$ cat src/rtl/delayfixed_fall_digital.sv
// Clocked falling-edge delay cell: rises pass after synchronisation, falls only after
// i has stayed low for DELAY_CYCLES consecutive samples; shorter lows are swallowed.
module delayfixed_fall_digital #(
    parameter int CLK_PERIOD_NS = 10,
    parameter int DELAY_CYCLES  = 10,
    parameter int CNT_W         = 8,
    parameter int SYNC_STAGES   = 2
) (
    input  logic CELCLK,
    input  logic CELRST,
    input  logic CELV,
    input  logic CELG,
    input  logic CELSUB,
    input  logic en,
    input  logic i,
    output logic o,
    output logic busy,
    output logic done
);

    generate
        if (DELAY_CYCLES < 2) begin : g_bad_delay_low
            $error("DELAY_CYCLES must be at least 2");
        end
        if (DELAY_CYCLES > (1 << CNT_W) - 1) begin : g_bad_delay_high
            $error("DELAY_CYCLES does not fit in CNT_W bits");
        end
        if (SYNC_STAGES < 2) begin : g_bad_sync
            $error("SYNC_STAGES must be at least 2");
        end
    endgenerate

    typedef enum logic [1:0] {
        ST_LOW   = 2'd0,
        ST_HIGH  = 2'd1,
        ST_COUNT = 2'd2
    } state_t;

    localparam logic [CNT_W-1:0] CNT_LAST = CNT_W'(DELAY_CYCLES - 1);
    localparam logic [CNT_W-1:0] CNT_ONE  = CNT_W'(1);
    localparam int unused_period_ns = CLK_PERIOD_NS;

    // Supply, ground and substrate pins carry no logic.
    logic unused_pins;
    assign unused_pins = CELV ^ CELG ^ CELSUB;

    logic [SYNC_STAGES-1:0] sync_reg;
    logic [SYNC_STAGES-1:0] sync_next;
    logic                   i_s;

    generate
        for (genvar gi = 0; gi < SYNC_STAGES; gi++) begin : g_sync
            if (gi == 0) begin : g_first
                assign sync_next[gi] = i;
            end else begin : g_rest
                assign sync_next[gi] = sync_reg[gi-1];
            end
        end
    endgenerate

    assign i_s = sync_reg[SYNC_STAGES-1];

    state_t           state_reg, state_next;
    logic [CNT_W-1:0] cnt_reg, cnt_next;
    logic             done_reg, done_next;

    always_ff @(posedge CELCLK) begin
        if (CELRST) begin
            sync_reg  <= '0;
            state_reg <= ST_LOW;
            cnt_reg   <= '0;
            done_reg  <= 1'b0;
        end else begin
            sync_reg  <= sync_next;
            state_reg <= state_next;
            cnt_reg   <= cnt_next;
            done_reg  <= done_next;
        end
    end

    always_comb begin
        state_next = state_reg;
        cnt_next   = cnt_reg;
        done_next  = 1'b0;
        if (!en) begin
            state_next = ST_LOW;
            cnt_next   = '0;
        end else begin
            case (state_reg)
                ST_LOW: begin
                    if (i_s) state_next = ST_HIGH;
                end
                ST_HIGH: begin
                    if (!i_s) begin
                        state_next = ST_COUNT;
                        cnt_next   = CNT_ONE;
                    end
                end
                ST_COUNT: begin
                    if (i_s) begin
                        // Low was too short: treat as a glitch and hold o high.
                        state_next = ST_HIGH;
                        cnt_next   = '0;
                    end else if (cnt_reg == CNT_LAST) begin
                        state_next = ST_LOW;
                        cnt_next   = '0;
                        done_next  = 1'b1;
                    end else begin
                        cnt_next = cnt_reg + CNT_ONE;
                    end
                end
                default: begin
                    state_next = ST_LOW;
                    cnt_next   = '0;
                end
            endcase
        end
    end

    // Outputs decode registered state only, so there is no path from i to o.
    always_comb begin
        o    = (state_reg != ST_LOW);
        busy = (state_reg == ST_COUNT);
        done = done_reg;
    end

endmodule

$ cat config.mk
export PLATFORM = asap7
export DESIGN_NAME = delayfixed_fall_digital
export DESIGN_NICKNAME = d
export VERILOG_FILES = /design/src/rtl/delayfixed_fall_digital.sv
export SDC_FILE = /design/constraint.sdc
export NUM_CORES = 1
export LEC_CHECK = 0
export BUFFER_PORTS_ARGS = -buffer_cell BUFx3_ASAP7_75t_R
export CAP_MARGIN = 20
export CORE_MARGIN = 1
export CORE_UTILIZATION = 30
export CORNER = BC
export DETAILED_ROUTE_END_ITERATION = 10
export PLACE_DENSITY_LB_ADDON = 0.3
export SETUP_SLACK_MARGIN = 5.0
export SLEW_MARGIN = 30
export SYNTH_ARGS = -nofsm -noshare
export SYNTH_HDL_FRONTEND = slang
export SYNTH_SLANG_ARGS = --single-unit
$ cat constraint.sdc
# times in ps, capacitances in fF
create_clock -name CELCLK -period 210 [get_ports CELCLK]
set_input_delay 42 -clock CELCLK [delete_from_list [all_inputs] [get_ports CELCLK]]
set_output_delay 42 -clock CELCLK [all_outputs]
set_load 2 [all_outputs]
$ cat asap7_excerpts/config.mk
# Excerpt of asap7/config.mk
# The design's config.mk overrides what is set with ?=.
export DONT_USE_CELLS          = *x1p*_ASAP7* *xp*_ASAP7*
export DONT_USE_CELLS          += SDF* ICG*
export IO_PLACER_H             ?= M4
export IO_PLACER_V             ?= M5
export MIN_ROUTING_LAYER       ?= M2
export MIN_CLK_ROUTING_LAYER   ?= M4
export MAX_ROUTING_LAYER       ?= M7
$ cat asap7_excerpts/tech.lef
# Excerpt of asap7/lef/asap7_tech_1x_201209.lef
LAYER M1
  TYPE ROUTING ;
  DIRECTION VERTICAL ;
  PITCH 0.036 ;
  WIDTH 0.018 ;
END M1
LAYER M2
  TYPE ROUTING ;
  DIRECTION HORIZONTAL ;
  WIDTH 0.018 ;
  PITCH 0.045 0.036 ;
END M2
LAYER M3
  TYPE ROUTING ;
  DIRECTION VERTICAL ;
  PITCH 0.036 ;
  WIDTH 0.018 ;
END M3
LAYER M4
  TYPE ROUTING ;
  DIRECTION HORIZONTAL ;
  PITCH 0.048 ;
  WIDTH 0.024 ;
END M4
LAYER M5
  TYPE ROUTING ;
  DIRECTION VERTICAL ;
  PITCH 0.048 ;
  WIDTH 0.024 ;
END M5
LAYER M6
  TYPE ROUTING ;
  DIRECTION HORIZONTAL ;
  PITCH 0.064 ;
  WIDTH 0.032 ;
END M6
LAYER M7
  TYPE ROUTING ;
  DIRECTION VERTICAL ;
  PITCH 0.064 ;
  WIDTH 0.032 ;
  TYPE ROUTING ;
  DIRECTION VERTICAL ;
END M7
# Excerpt of asap7/lef/asap7sc7p5t_28_R_1x_220121a.lef
SITE asap7sc7p5t
  CLASS CORE ;
  SIZE 0.054 BY 0.270 ;
END asap7sc7p5t
$ cat asap7_excerpts/setRC.tcl
# Excerpt of asap7/setRC.tcl
# kohm/um and fF/um, for estimates until the routed wires are extracted.
set_layer_rc -layer M2 -resistance 4.62311E-02 -capacitance 1.84542E-01
set_layer_rc -layer M3 -resistance 3.63251E-02 -capacitance 1.53955E-01
set_layer_rc -layer M4 -resistance 2.03083E-02 -capacitance 1.89434E-01
set_layer_rc -layer M5 -resistance 1.93005E-02 -capacitance 1.71593E-01
set_layer_rc -layer M6 -resistance 1.18619E-02 -capacitance 1.76146E-01
set_layer_rc -layer M7 -resistance 1.25311E-02 -capacitance 1.47030E-01
set_wire_rc -signal -resistance 3.23151E-02 -capacitance 1.73323E-01
set_wire_rc -clock -resistance 5.13971E-02 -capacitance 1.44549E-01
$ cat asap7_excerpts/cells.lib
/* Excerpt of the cell library that the flow read, with its values unchanged. Cells: for some kinds
   of gate, the type with the most total area after synthesis of run 1. Some cells of the worst
   setup path after layout of run 1 are included. Delay tables are given for some arcs of that path,
   cut to the rows and columns near its slews and loads. The other tables are samples, cut to their
   first index points. Units and nominal conditions, the same in each file, are given once.
   Everything else is left out. */
/* asap7/lib/NLDM/asap7sc7p5t_INVBUF_RVT_FF_nldm_220122.lib.gz */
library (asap7sc7p5t_INVBUF_RVT_FF_nldm_211120) {
  delay_model : table_lookup;
  capacitive_load_unit (1,ff);
  leakage_power_unit : "1pW";
  time_unit : "1ps";
  voltage_unit : "1V";
  input_threshold_pct_fall : 50;
  input_threshold_pct_rise : 50;
  nom_temperature : 0;
  nom_voltage : 0.77;
  output_threshold_pct_fall : 50;
  output_threshold_pct_rise : 50;
  slew_lower_threshold_pct_fall : 10;
  slew_lower_threshold_pct_rise : 10;
  slew_upper_threshold_pct_fall : 90;
  slew_upper_threshold_pct_rise : 90;
  operating_conditions (PVT_0P77V_0C) {
    process : 1;
    temperature : 0;
    voltage : 0.77;
  }
  lu_table_template (delay_template_7x7_x1) {
    variable_1 : input_net_transition;
    variable_2 : total_output_net_capacitance;
  }
  cell (BUFx3_ASAP7_75t_R) {
    area : 0.08748;
    pin (Y) {
      direction : output;
      function : "A";
      max_capacitance : 92.16;
      timing () {
        related_pin : "A";
        timing_sense : positive_unate;
        timing_type : combinational;
        cell_fall (delay_template_7x7_x1) {
          index_1 ("10, 20, 40, 80");
          index_2 ("1.44, 2.88");
          values ( \
            "13.7892, 15.4008", \
            "16.8735, 18.4813", \
            "21.4569, 23.1935", \
            "27.9178, 29.7985" \
          );
        }
      }
    }
    pin (A) {
      direction : input;
      capacitance : 0.693513;
      rise_capacitance : 0.693366;
      fall_capacitance : 0.693513;
    }
  }
  cell (INVx1_ASAP7_75t_R) {
    area : 0.04374;
    pin (Y) {
      direction : output;
      function : "!A";
      max_capacitance : 46.08;
      timing () {
        related_pin : "A";
        timing_sense : negative_unate;
        timing_type : combinational;
        cell_rise (delay_template_7x7_x1) {
          index_1 ("20, 40");
          index_2 ("2.88, 5.76");
          values ( \
            "16.0743, 23.6779", \
            "21.4407, 30.6086" \
          );
        }
      }
    }
    pin (A) {
      direction : input;
      capacitance : 0.683716;
      rise_capacitance : 0.683678;
      fall_capacitance : 0.683716;
    }
  }
}
/* asap7/lib/NLDM/asap7sc7p5t_SIMPLE_RVT_FF_nldm_211120.lib.gz */
library (asap7sc7p5t_SIMPLE_RVT_FF_nldm_250407) {
  lu_table_template (delay_template_7x7) {
    variable_1 : input_net_transition;
    variable_2 : total_output_net_capacitance;
  }
  cell (AND3x1_ASAP7_75t_R) {
    area : 0.08748;
    cell_leakage_power : 64.4823;
    leakage_power () {
      value : 64.4823;
    }
    pin (Y) {
      direction : output;
      function : "(A * B * C)";
      max_capacitance : 46.08;
    }
    pin (A) {
      direction : input;
      capacitance : 0.653322;
      rise_capacitance : 0.652422;
      fall_capacitance : 0.653322;
    }
    pin (B) {
      direction : input;
      capacitance : 0.612447;
      rise_capacitance : 0.612447;
      fall_capacitance : 0.601276;
    }
    pin (C) {
      direction : input;
      capacitance : 0.645417;
      rise_capacitance : 0.645417;
      fall_capacitance : 0.633478;
    }
  }
  cell (NAND2x1_ASAP7_75t_R) {
    area : 0.08748;
    cell_leakage_power : 73.0228;
    leakage_power () {
      value : 73.0228;
    }
    pin (Y) {
      direction : output;
      function : "(!A) + (!B)";
      max_capacitance : 46.08;
    }
    pin (A) {
      direction : input;
      capacitance : 1.07898;
      rise_capacitance : 1.07898;
      fall_capacitance : 1.04531;
    }
    pin (B) {
      direction : input;
      capacitance : 1.08055;
      rise_capacitance : 1.07894;
      fall_capacitance : 1.08055;
    }
  }
  cell (NOR2x1_ASAP7_75t_R) {
    area : 0.08748;
    pin (Y) {
      direction : output;
      function : "(!A * !B)";
      max_capacitance : 46.08;
      timing () {
        related_pin : "B";
        timing_sense : negative_unate;
        timing_type : combinational;
        cell_fall (delay_template_7x7) {
          index_1 ("20, 40");
          index_2 ("1.44, 2.88");
          values ( \
            "11.4265, 15.6103", \
            "14.5169, 20.0074" \
          );
        }
      }
    }
    pin (A) {
      direction : input;
      capacitance : 1.08944;
      rise_capacitance : 1.05275;
      fall_capacitance : 1.08944;
    }
    pin (B) {
      direction : input;
      capacitance : 1.10419;
      rise_capacitance : 1.10419;
      fall_capacitance : 1.10223;
    }
  }
  cell (XOR2x2_ASAP7_75t_R) {
    area : 0.16038;
    cell_leakage_power : 157.72;
    leakage_power () {
      value : 157.72;
    }
    pin (Y) {
      direction : output;
      function : "(A * !B) + (!A * B)";
      max_capacitance : 92.16;
    }
    pin (A) {
      direction : input;
      capacitance : 0.995826;
      rise_capacitance : 0.918719;
      fall_capacitance : 0.995826;
    }
    pin (B) {
      direction : input;
      capacitance : 1.08174;
      rise_capacitance : 1.08174;
      fall_capacitance : 1.0752;
    }
  }
}
/* asap7/lib/NLDM/asap7sc7p5t_SEQ_RVT_FF_nldm_220123.lib */
library (asap7sc7p5t_SEQ_RVT_FF_nldm_220123) {
  lu_table_template (delay_template_7x7) {
    variable_1 : input_net_transition;
    variable_2 : total_output_net_capacitance;
  }
  power_lut_template (passive_power_template_7x1) {
    variable_1 : input_transition_time;
  }
  cell (DFFHQNx1_ASAP7_75t_R) {
    area : 0.2916;
    leakage_power () {
      value : 150.698;
    }
    pin (QN) {
      direction : output;
      function : "IQN";
      max_capacitance : 46.08;
      timing () {
        related_pin : "CLK";
        timing_sense : non_unate;
        timing_type : rising_edge;
        cell_fall (delay_template_7x7) {
          index_1 ("10, 20");
          index_2 ("2.88, 5.76");
          values ( \
            "43.095, 51.954", \
            "45.8049, 54.6668" \
          );
        }
      }
    }
    pin (CLK) {
      direction : input;
      capacitance : 0.52201;
      rise_capacitance : 0.517449;
      fall_capacitance : 0.52201;
      internal_power () {
        when : "(!D * !QN)";
        fall_power (passive_power_template_7x1) {
          index_1 ("5, 10, 20");
          values ( \
            "0.729938, 0.724046, 0.718802" \
          );
        }
      }
    }
    pin (D) {
      direction : input;
      capacitance : 0.62135;
      rise_capacitance : 0.62135;
      fall_capacitance : 0.619256;
    }
    ff (IQN,IQNN) {
      clocked_on : "CLK";
      next_state : "!D";
    }
  }
}
After elaboration in Yosys (flattened, before gate mapping)
Cells that the tools add are included.
{"block": "totals", "ff_bits": 13, "in_bits": 7, "output_inout_bits": 3, "wordCells": 30}
{"block": "classes", "addsub": 1, "eq_ne": 6, "mux": 10, "bitwise_logic": 3, "reduce_logical": 6}
{"op": "two-way mux 8 bit", "count": 3}
{"op": "one-hot mux 8 bit (3 select lines)", "count": 1}
{"op": "adder 8 x 1 -> 8 bit (second input constant)", "count": 1}
{"op": "== test 8 x 4 -> 1 bit (second input constant)", "count": 1}
{"op": "two-way mux 2 bit", "count": 4}
{"op": "one-hot mux 2 bit (3 select lines)", "count": 1}
{"op": "!= test 2 bit (second input constant)", "count": 2}
{"op": "OR reduction 4 bit", "count": 1}
{"op": "!= test 3 x 1 -> 1 bit (second input constant)", "count": 1}
{"op": "NOT 1 bit", "count": 3}
{"op": "AND reduction 3 bit", "count": 1}
{"op": "== test 2 x 1 -> 1 bit (second input constant)", "count": 1}
{"op": "== test 2 bit (second input constant)", "count": 1}
{"op": "zero test 2 bit", "count": 1}
{"op": "AND reduction 2 bit", "count": 1}
{"op": "nonzero test 2 bit", "count": 1}
{"op": "OR reduction 2 bit", "count": 1}
{"op": "two-way mux 1 bit", "count": 1}

Longest topological paths before layout
Gate-level depths: netlist of run 1.
{"block": "depth", "depth_word": 4, "depth_mapped": 5, "depth_no_buf": 5}

Least setup slack after synthesis of run 1
OpenSTA, ideal clock, no wires.
{"block": "synth_timing", "path_kind": "reg2reg", "start": "register sync_reg[1]", "end": "register cnt_reg[4]", "setup_time_ps": 15.0, "arrival_time_ps": 149.0, "slack_ps": 45.9, "stages_incl_launch_ff": 6, "period_less_slack_ps": 164.1, "path_cell_list": "DFFHQNx1 -> INVx3 -> OA21x2 -> OR3x1 -> XOR2x2 -> AND2x2"}
{"block": "synth_via", "elab_chain_len": 2, "word_cells_on_any_way": 4}
{"item": "start: declaration", "line_no": "47", "source": "logic [SYNC_STAGES-1:0] sync_reg;"}
{"item": "start signal: assignment", "line_no": "74", "source": "sync_reg <= sync_next;"}
{"item": "two-way mux 8 bit or != test 2 bit (tied branches)"}
{"item": "one-hot mux 8 bit (3 select lines) or AND reduction 2 bit (tied branches)"}
{"item": "end signal: assignment", "line_no": "76", "source": "cnt_reg <= cnt_next;"}
{"item": "end: declaration", "line_no": "64", "source": "logic [CNT_W-1:0] cnt_reg, cnt_next;"}
Several ways; a longest one is shown, not always the timed one.
A chain may end at the register's enable or synchronous reset.

Worst setup path after layout of run 1
{"block": "layout_timing", "start": "register state_reg[0]", "end": "output busy"}
{"block": "layout_via", "elab_chain_len": 1}
{"item": "start: declaration", "line_no": "63", "source": "state_t state_reg, state_next;"}
{"item": "start signal: assignment", "line_no": "75", "source": "state_reg <= state_next;"}
{"item": "== test 2 bit", "line_no": "123", "source": "busy = (state_reg == ST_COUNT);"}
{"item": "end: declaration", "line_no": "17", "source": "output logic busy,"}
Every way passes these cells.

Cells and area after synthesis of run 1, for the excerpt's cell types
{"lib_cell": "DFFHQNx1", "count": 13, "total_area_um2": 3.791}
{"lib_cell": "AND3x1", "count": 7, "total_area_um2": 0.612}
{"lib_cell": "NAND2x1", "count": 6, "total_area_um2": 0.525}
{"lib_cell": "XOR2x2", "count": 2, "total_area_um2": 0.321}
{"lib_cell": "INVx1", "count": 5, "total_area_um2": 0.219}
{"lib_cell": "NOR2x1", "count": 2, "total_area_um2": 0.175}
{"lib_cell": "types not in the excerpt (15)", "count": 26, "total_area_um2": 2.610}
{"lib_cell": "all cells", "count": 61, "total_area_um2": 8.252}

Cell delays on the worst setup path of the routed design of run 1
With extracted wires. A load is pins plus wire; the timer also models wire resistance, so a delay can differ from the table's value at that load.
{"block": "layout_path_start", "path_kind": "reg2out", "launch_clock_arrival_ps": 30.1}
{"lib_cell": "DFFHQNx1", "arc": "CLK to QN", "edge_in_out": "rise to fall", "input_wire_delay_ps": 0.0, "input_transition_ps": 17.0, "load_cap_fF": 3.35, "arc_delay_ps": 46.3, "out_arrival_ps": 76.4}
{"lib_cell": "INVx1", "arc": "A to Y", "edge_in_out": "fall to rise", "input_wire_delay_ps": 0.4, "input_transition_ps": 27.7, "load_cap_fF": 3.77, "arc_delay_ps": 20.6, "out_arrival_ps": 97.3}
{"lib_cell": "NOR2x1", "arc": "B to Y", "edge_in_out": "rise to fall", "input_wire_delay_ps": 0.3, "input_transition_ps": 28.7, "load_cap_fF": 2.76, "arc_delay_ps": 17.0, "out_arrival_ps": 114.5}
{"lib_cell": "BUFx3", "arc": "A to Y", "edge_in_out": "fall to fall", "input_wire_delay_ps": 0.3, "input_transition_ps": 25.3, "load_cap_fF": 2.09, "arc_delay_ps": 18.8, "out_arrival_ps": 133.5}
{"block": "layout_capture", "arrival_time_ps": 133.7, "required_time_ps": 168.0, "slack_ps": 34.3}

==> results of run 1 <==
-- through the flow --
step / hold slack, ps / power, mW / setup WS [ps] / util (%)
detailed placement: 33.0 / 0.106 / 39.6 / 37.2
finish: 15.0 / 0.158 / 34.3 / 38.3
CTS: 14.3 / 0.160 / 33.3 / 38.3
floorplan: 32.4 / 0.103 / 45.9 / -
global placement: 32.9 / 0.106 / 39.8 / 37.2
global route: 12.9 / 0.164 / 29.1 / 38.3
-- kinds of logic after synthesis --
| logic type | share of synthesized area [%] |
|---|---|
| simple gates | 34.8 |
| buf+inv | 3.53 |
| flops | 45.9 |
| compound gates | 11.8 |
| xor+xnor | 3.89 |
-- cell type report --
class                   instances  area, µm²  area share [%]
repair buffers                  6      0.525            5.16
inverters                       6      0.292            2.87
clock buffers                   4      0.292            2.87
flip-flops and latches         13       3.79            37.2
well taps                      38       1.11            10.9
multi-input cells              42       4.17            41.0
-- synthesized netlist by cell type, types with 2 or more instances --
cell type / count
INVx1: 5
XOR2x2: 2
AND2x2: 6
AO21x1: 2
OA211x2: 2
AND4x1: 2
OAI21x1: 2
OR3x1: 3
AND3x1: 7
DFFHQNx1: 13
NOR2x1: 2
NAND2x1: 6
-- cells in the final DEF (no fill, tap or decap), drive strengths merged --
cell type  instances
OAI21              2
OR2                1
OR5                1
INV                6
AOI21              1
DFFHQN            13
OR4                1
XOR2               2
NOR2               2
AND4               2
BUF               10
OR3                4
AND2               6
AND3               8
NAND2              6
OA211              2
OA21               1
AO21               2
AO32               1
-- per-layer routing --
layer | GRT usage, % | part of all wire, %
M2 | 6.02 | 42
M3 | 5.77 | 45
M4 | 2.11 | 9.7
M5 | 1.25 | 1.8
M6 | 0 | 0
M7 | 0 | 0
-- power by group through the flow --
stage	Clock (mW)	Combinational [mW]	Sequential [mW]
after floorplan	0	0.00512	0.0983
after global placement	0	0.00775	0.0984
after detailed placement	0	0.00781	0.0984
after CTS	0.0573	0.00782	0.0949
after global routing	0.0612	0.00806	0.0948
final	0.0555	0.00775	0.0950
-- worst max path at each step --
stage	startpoint	to	slack [ps]	depth (start not counted)
after floorplan	sync_reg[1]	cnt_reg[4]	46	5
after global placement	sync_reg[1]	cnt_reg[4]	40	5
after detailed placement	sync_reg[1]	cnt_reg[4]	40	5
after CTS	state_reg[0]	busy	33	3
after global routing	state_reg[0]	busy	29	3
final	state_reg[0]	busy	34	3
-- worst register-to-register path: stages (launching register included) --
cell      delay (ps)
DFFHQNx1          55
INVx3             10
OA21x2            24
OR3x1             30
XOR2x2            27
AND2x2            14
==> results.md, run 1 <==
- Outcome: complete, no violations
- Critical-path maximum fanout: 4
- Hold depth: 2
- PD cells: around 16000 nW/µm²
- Async SR Flop Fraction: 0%
- Vias in the first global route: 515
- Filler cells: 144
- # setup viols final: 0
- Routed len/inst: 1.04 µm
- Ys Warns: 1
- Net Count, Synth: 68
- Critical Path Max Stage Delay: 46 ps
- RSZ-0062 raised after global routing: no
- Worst-path cell chain: INVx1 -> NOR2x1 -> BUFx3
- Number of remaining DRC errors: 0
- Setup TNS: 0 ps
- I/O Buffers: 6
- First-pass iteration count of the detailed router: 2
- Cell taking the most area after synthesis: DFFHQNx1
- Max reg flops: 8
- Crit. End Element: primary output
- Grt ovf: 0
- Synth Register Bits: 13
- Required time worst endpoint: 168 ps
- CP Buf/Inv Count: 2
- CP delay by family, top: flip-flops
- Ports: 10
- Nets: 79
- DRC marker count from the first detailed-route iteration: 25
- CP Launch Type: register
- M2 wire length: 47 µm
- Routed M4 length: 11 µm
- Clk root buf: BUFx2
- Final GP Congestion: 0.480
- Chip width: 7.24 µm
- Synth Cell Area: roughly 8.3 µm²
- Post-route ant nets: 0
- RR Endpoint: cnt_reg[4]
- # H-tree levels: 1
- IR drop worst, VDD: 0.00512 V
- Switching share of power: 22.0%
- Die Height: 7.24 µm
- R2R depth: 5
- Area grow syn2layout: 23.3%
- Worst hold endpoint: sync_reg[1]
- Fin crit share: around 84%
- Final HPWL DP: 89.8 µm
- Hold path startpoint: CELRST
- Cell count after synthesis: just over 60
- Via count: approximately 520
- Post-synth top flop: DFFHQNx1
- Synth unique cells: 21
- All-Layer GR Usage: 3.07%
- Starting Density: 31.0%
- DR vias/cell: 4.74
- Synth area leaders: DFFHQNx1 (46%), AND3x1 (7.4%), AND2x2 (6.4%)
- Reg-to-reg startpoint: sync_reg[1]
- Post-Layout Cell Count: roughly 110
- Max-slew violation count: 0
- Routed wire length: 113 µm
- Post-CTS Hold Fix Bufs: 0
- Clock power share: between 30% and 40%
- Clock-pin slew on the worst setup and hold paths: between 15 and 20 ps
- Post-CTS setup repair buffer count: 0
- Ant diodes: 0
- Worst skew pair latency: 30 ps
- Slew @ Worst Pin: 44.0 ps
- Inst Count DP: around 110
- FF-to-FF setup slack: 43 ps
- Slew headroom: 86.2%
- Int Pwr: 123 µW
- Data arrival time of the critical path: between 100 and 150 ps
- Logic pwr share: 4.9%
- Placed cell area: 9.89 µm²
- Synth top area share: 45.9%
- Die area: 52.5 µm²
- DR WL M3: 51 µm
- Share of layout cells above drive strength 1: between 30% and 40%
- Std-Cell Rows: 19
- Sequential power share: roughly three fifths
- Post-cts sizing count: 0
- Leak pwr: 6.09 nW
- Syn_area_per_cell: 0.135 µm²
- Longest Clk Path Bufs: 2
- Clock Skew: 1.62 ps
- Switching power: 34.9 µW
- Pin count of the biggest net entering global routing: 8
- Worst hold path type: primary input to register
- Max-cap viol count: 0
- CTS tree: done
- First-pass GRT wire length: just under 200 µm
- Core box area: around 27 µm²
- Final hold vios: 0
- Clk sinks: 13
- Seq/Total Area, Yosys: approximately 46%
- WS Path Type: register to primary output
- Min Tclk post-route: 176 ps
- Max Fclk: 5.69 GHz
- Design area: 10.2 µm²
- CTS Buf Count: 3
- CP max stage cell: DFFHQNx1
No activity file was read; power rests on OpenSTA's default activity.
==> inputs of run 2 (changes only) <==
==> constraint.sdc (replaced) <==
# times in ps, capacitances in fF
create_clock -name CELCLK -period 150 [get_ports CELCLK]
set_input_delay 30 -clock CELCLK [delete_from_list [all_inputs] [get_ports CELCLK]]
set_output_delay 30 -clock CELCLK [all_outputs]
set_load 2 [all_outputs]
==> results.md, run 2 (synthesis gave the netlist of run 1 again) <==
- Outcome: complete, but fails checks
- Failing checks: setup timing
- Post-route ant nets: 0
- CTS Buf Count: 3
- Final GP Congestion: 0.478
- Most frequent cells in the layout: BUFx3 (21), DFFHQNx1 (12), AND3x1 (7)
- Die area: 52.5 µm²
- Slew headroom: 91.4%
- M2 wire length: slightly above 60 µm
- Setup slack after layout: -2.51 ps
- Critical-path maximum fanout: 4
- Max-cap viol count: 0
- Die Height: 7.24 µm
- R2R depth: 4
- Slew @ Worst Pin: 27.4 ps
- Clock Skew: 1.69 ps
- Min Tclk post-route: about 150 ps
- WS Path Type: register to register
- Routed len/inst: ~1.1 µm
- # H-tree levels: 1
- All-Layer GR Usage: under 10%
- Clk root buf: BUFx2
- Clk sinks: 13
- Chip width: just over 7 µm
- First-pass GRT wire length: 239 µm
- Routed wire length: 137 µm
- PD cells: 18900 nW/µm²
- DR vias/cell: 5.17
- Ports: 10
- Commonest non-fill, non-tap cell in the layout: BUFx3
- CP Launch Type: register
- Worst Setup SP: cnt_reg[0]
- Routed M4 length: about 9 µm
- Max Fclk: around 6.6 GHz
- Core box area: 26.6 µm²
- Hold path startpoint: CELRST
- Pin count of the biggest net entering global routing: 8
- Vias in the first global route: 623
- Placed cell area: ~11 µm²
- First-pass iteration count of the detailed router: 1
- DRC marker count from the first detailed-route iteration: 0
- Filler cells: 150
- Data arrival time of the critical path: 176 ps
- Final hold vios: 0
- Crit. End Element: register
- Max-slew violation count: 0
- Post-Layout Cell Count: 126
- Max reg flops: 8
- Ant diodes: 0
- Via count: 652
- # setup viols final: 4
- CTS tree: done
- Area grow syn2layout: 44.7%
- Longest Clk Path Bufs: 2
- Inst Count DP: 118
- Share of layout cells above drive strength 1: a little over half
- Reg-to-reg startpoint: cnt_reg[0]
- I/O Buffers: 6
- RSZ-0062 raised after global routing: yes
- Hold depth: 2
- Fin crit share: 102%
- Final HPWL DP: 103 µm
- Std-Cell Rows: 19
- Setup TNS: -7.43 ps
- Post-CTS Hold Fix Bufs: 0
- Design area: 11.9 µm²
- Starting Density: a little under a third
- Grt ovf: 0
- Worst hold path type: primary input to register
- DR WL M3: 63 µm
- Required time worst endpoint: 174 ps
- Worst skew pair latency: 30 ps
- Number of remaining DRC errors: 0
- Clock-pin slew on the worst setup and hold paths: about 17 ps
- IR drop worst, VDD: around 0.0058 V
- Nets: 96
- Leak pwr: 8.80 nW
-- run 2: what timing repair did --
item,CTS,global route
setup endpoints to repair,5,9
setup buffers,2,2
gates resized for setup,5,2
pin swaps,2,7
-- run 2: worst paths after layout --
check | endpoint | slack (ps)
worst min-delay path | sync_reg[1] | 4
worst max register to register | cnt_reg[4] | -3
worst max-delay path | cnt_reg[4] | -3
worst min register to register | sync_reg[1] | 35
-- run 2: critical path, stage by stage, from the launching register on --
cell	delay (ps)
DFFHQNx1	45
OR3x1	30
OR3x1	29
XOR2x2	26
AND2x2	14
-- run 2: per-layer routing --
| layer | vias up | global-route usage (%) | share of wire [%] |
|---|---|---|---|
| M7 | - | 0 | 0 |
| M6 | 0 | 0 | 0 |
| M5 | 0 | 1.58 | 2.2 |
| M4 | 4 | 2.03 | 6.6 |
| M3 | 20 | 6.64 | 46 |
| M2 | 364 | 8.01 | 45 |
| M1 | 264 | - | - |
-- run 2: cell type report --
type | instances | area [µm²] | share of cell area (%)
well taps | 38 | 1.11 | 9.28
clock buffers | 4 | 0.292 | 2.44
inverters | 6 | 0.321 | 2.69
repair buffers | 23 | 2.13 | 17.8
multi-input cells | 42 | 4.29 | 35.9
flip-flops and latches | 13 | 3.81 | 31.9
-- run 2: power by group --
part	internal (mW)	total [mW]	switching [mW]
Sequential	0.131	0.132	0.000890
Combinational	0.00855	0.0153	0.00679
Clock	0.0355	0.0784	0.0429
-- run 2: through the flow --
step           hold slack [ps]  setup slack, ps  util (%)  power (mW)
4_1_cts                   3.97            -1.92      44.0       0.228
5_1_grt                   3.33            -6.48      44.9       0.233
3_5_place_dp              34.8            -5.22      41.5       0.151
2_1_floorplan             26.5            -9.61         -       0.145
3_3_place_gp              34.4            -5.15      41.5       0.151
6_report                  4.49            -2.51      44.9       0.226
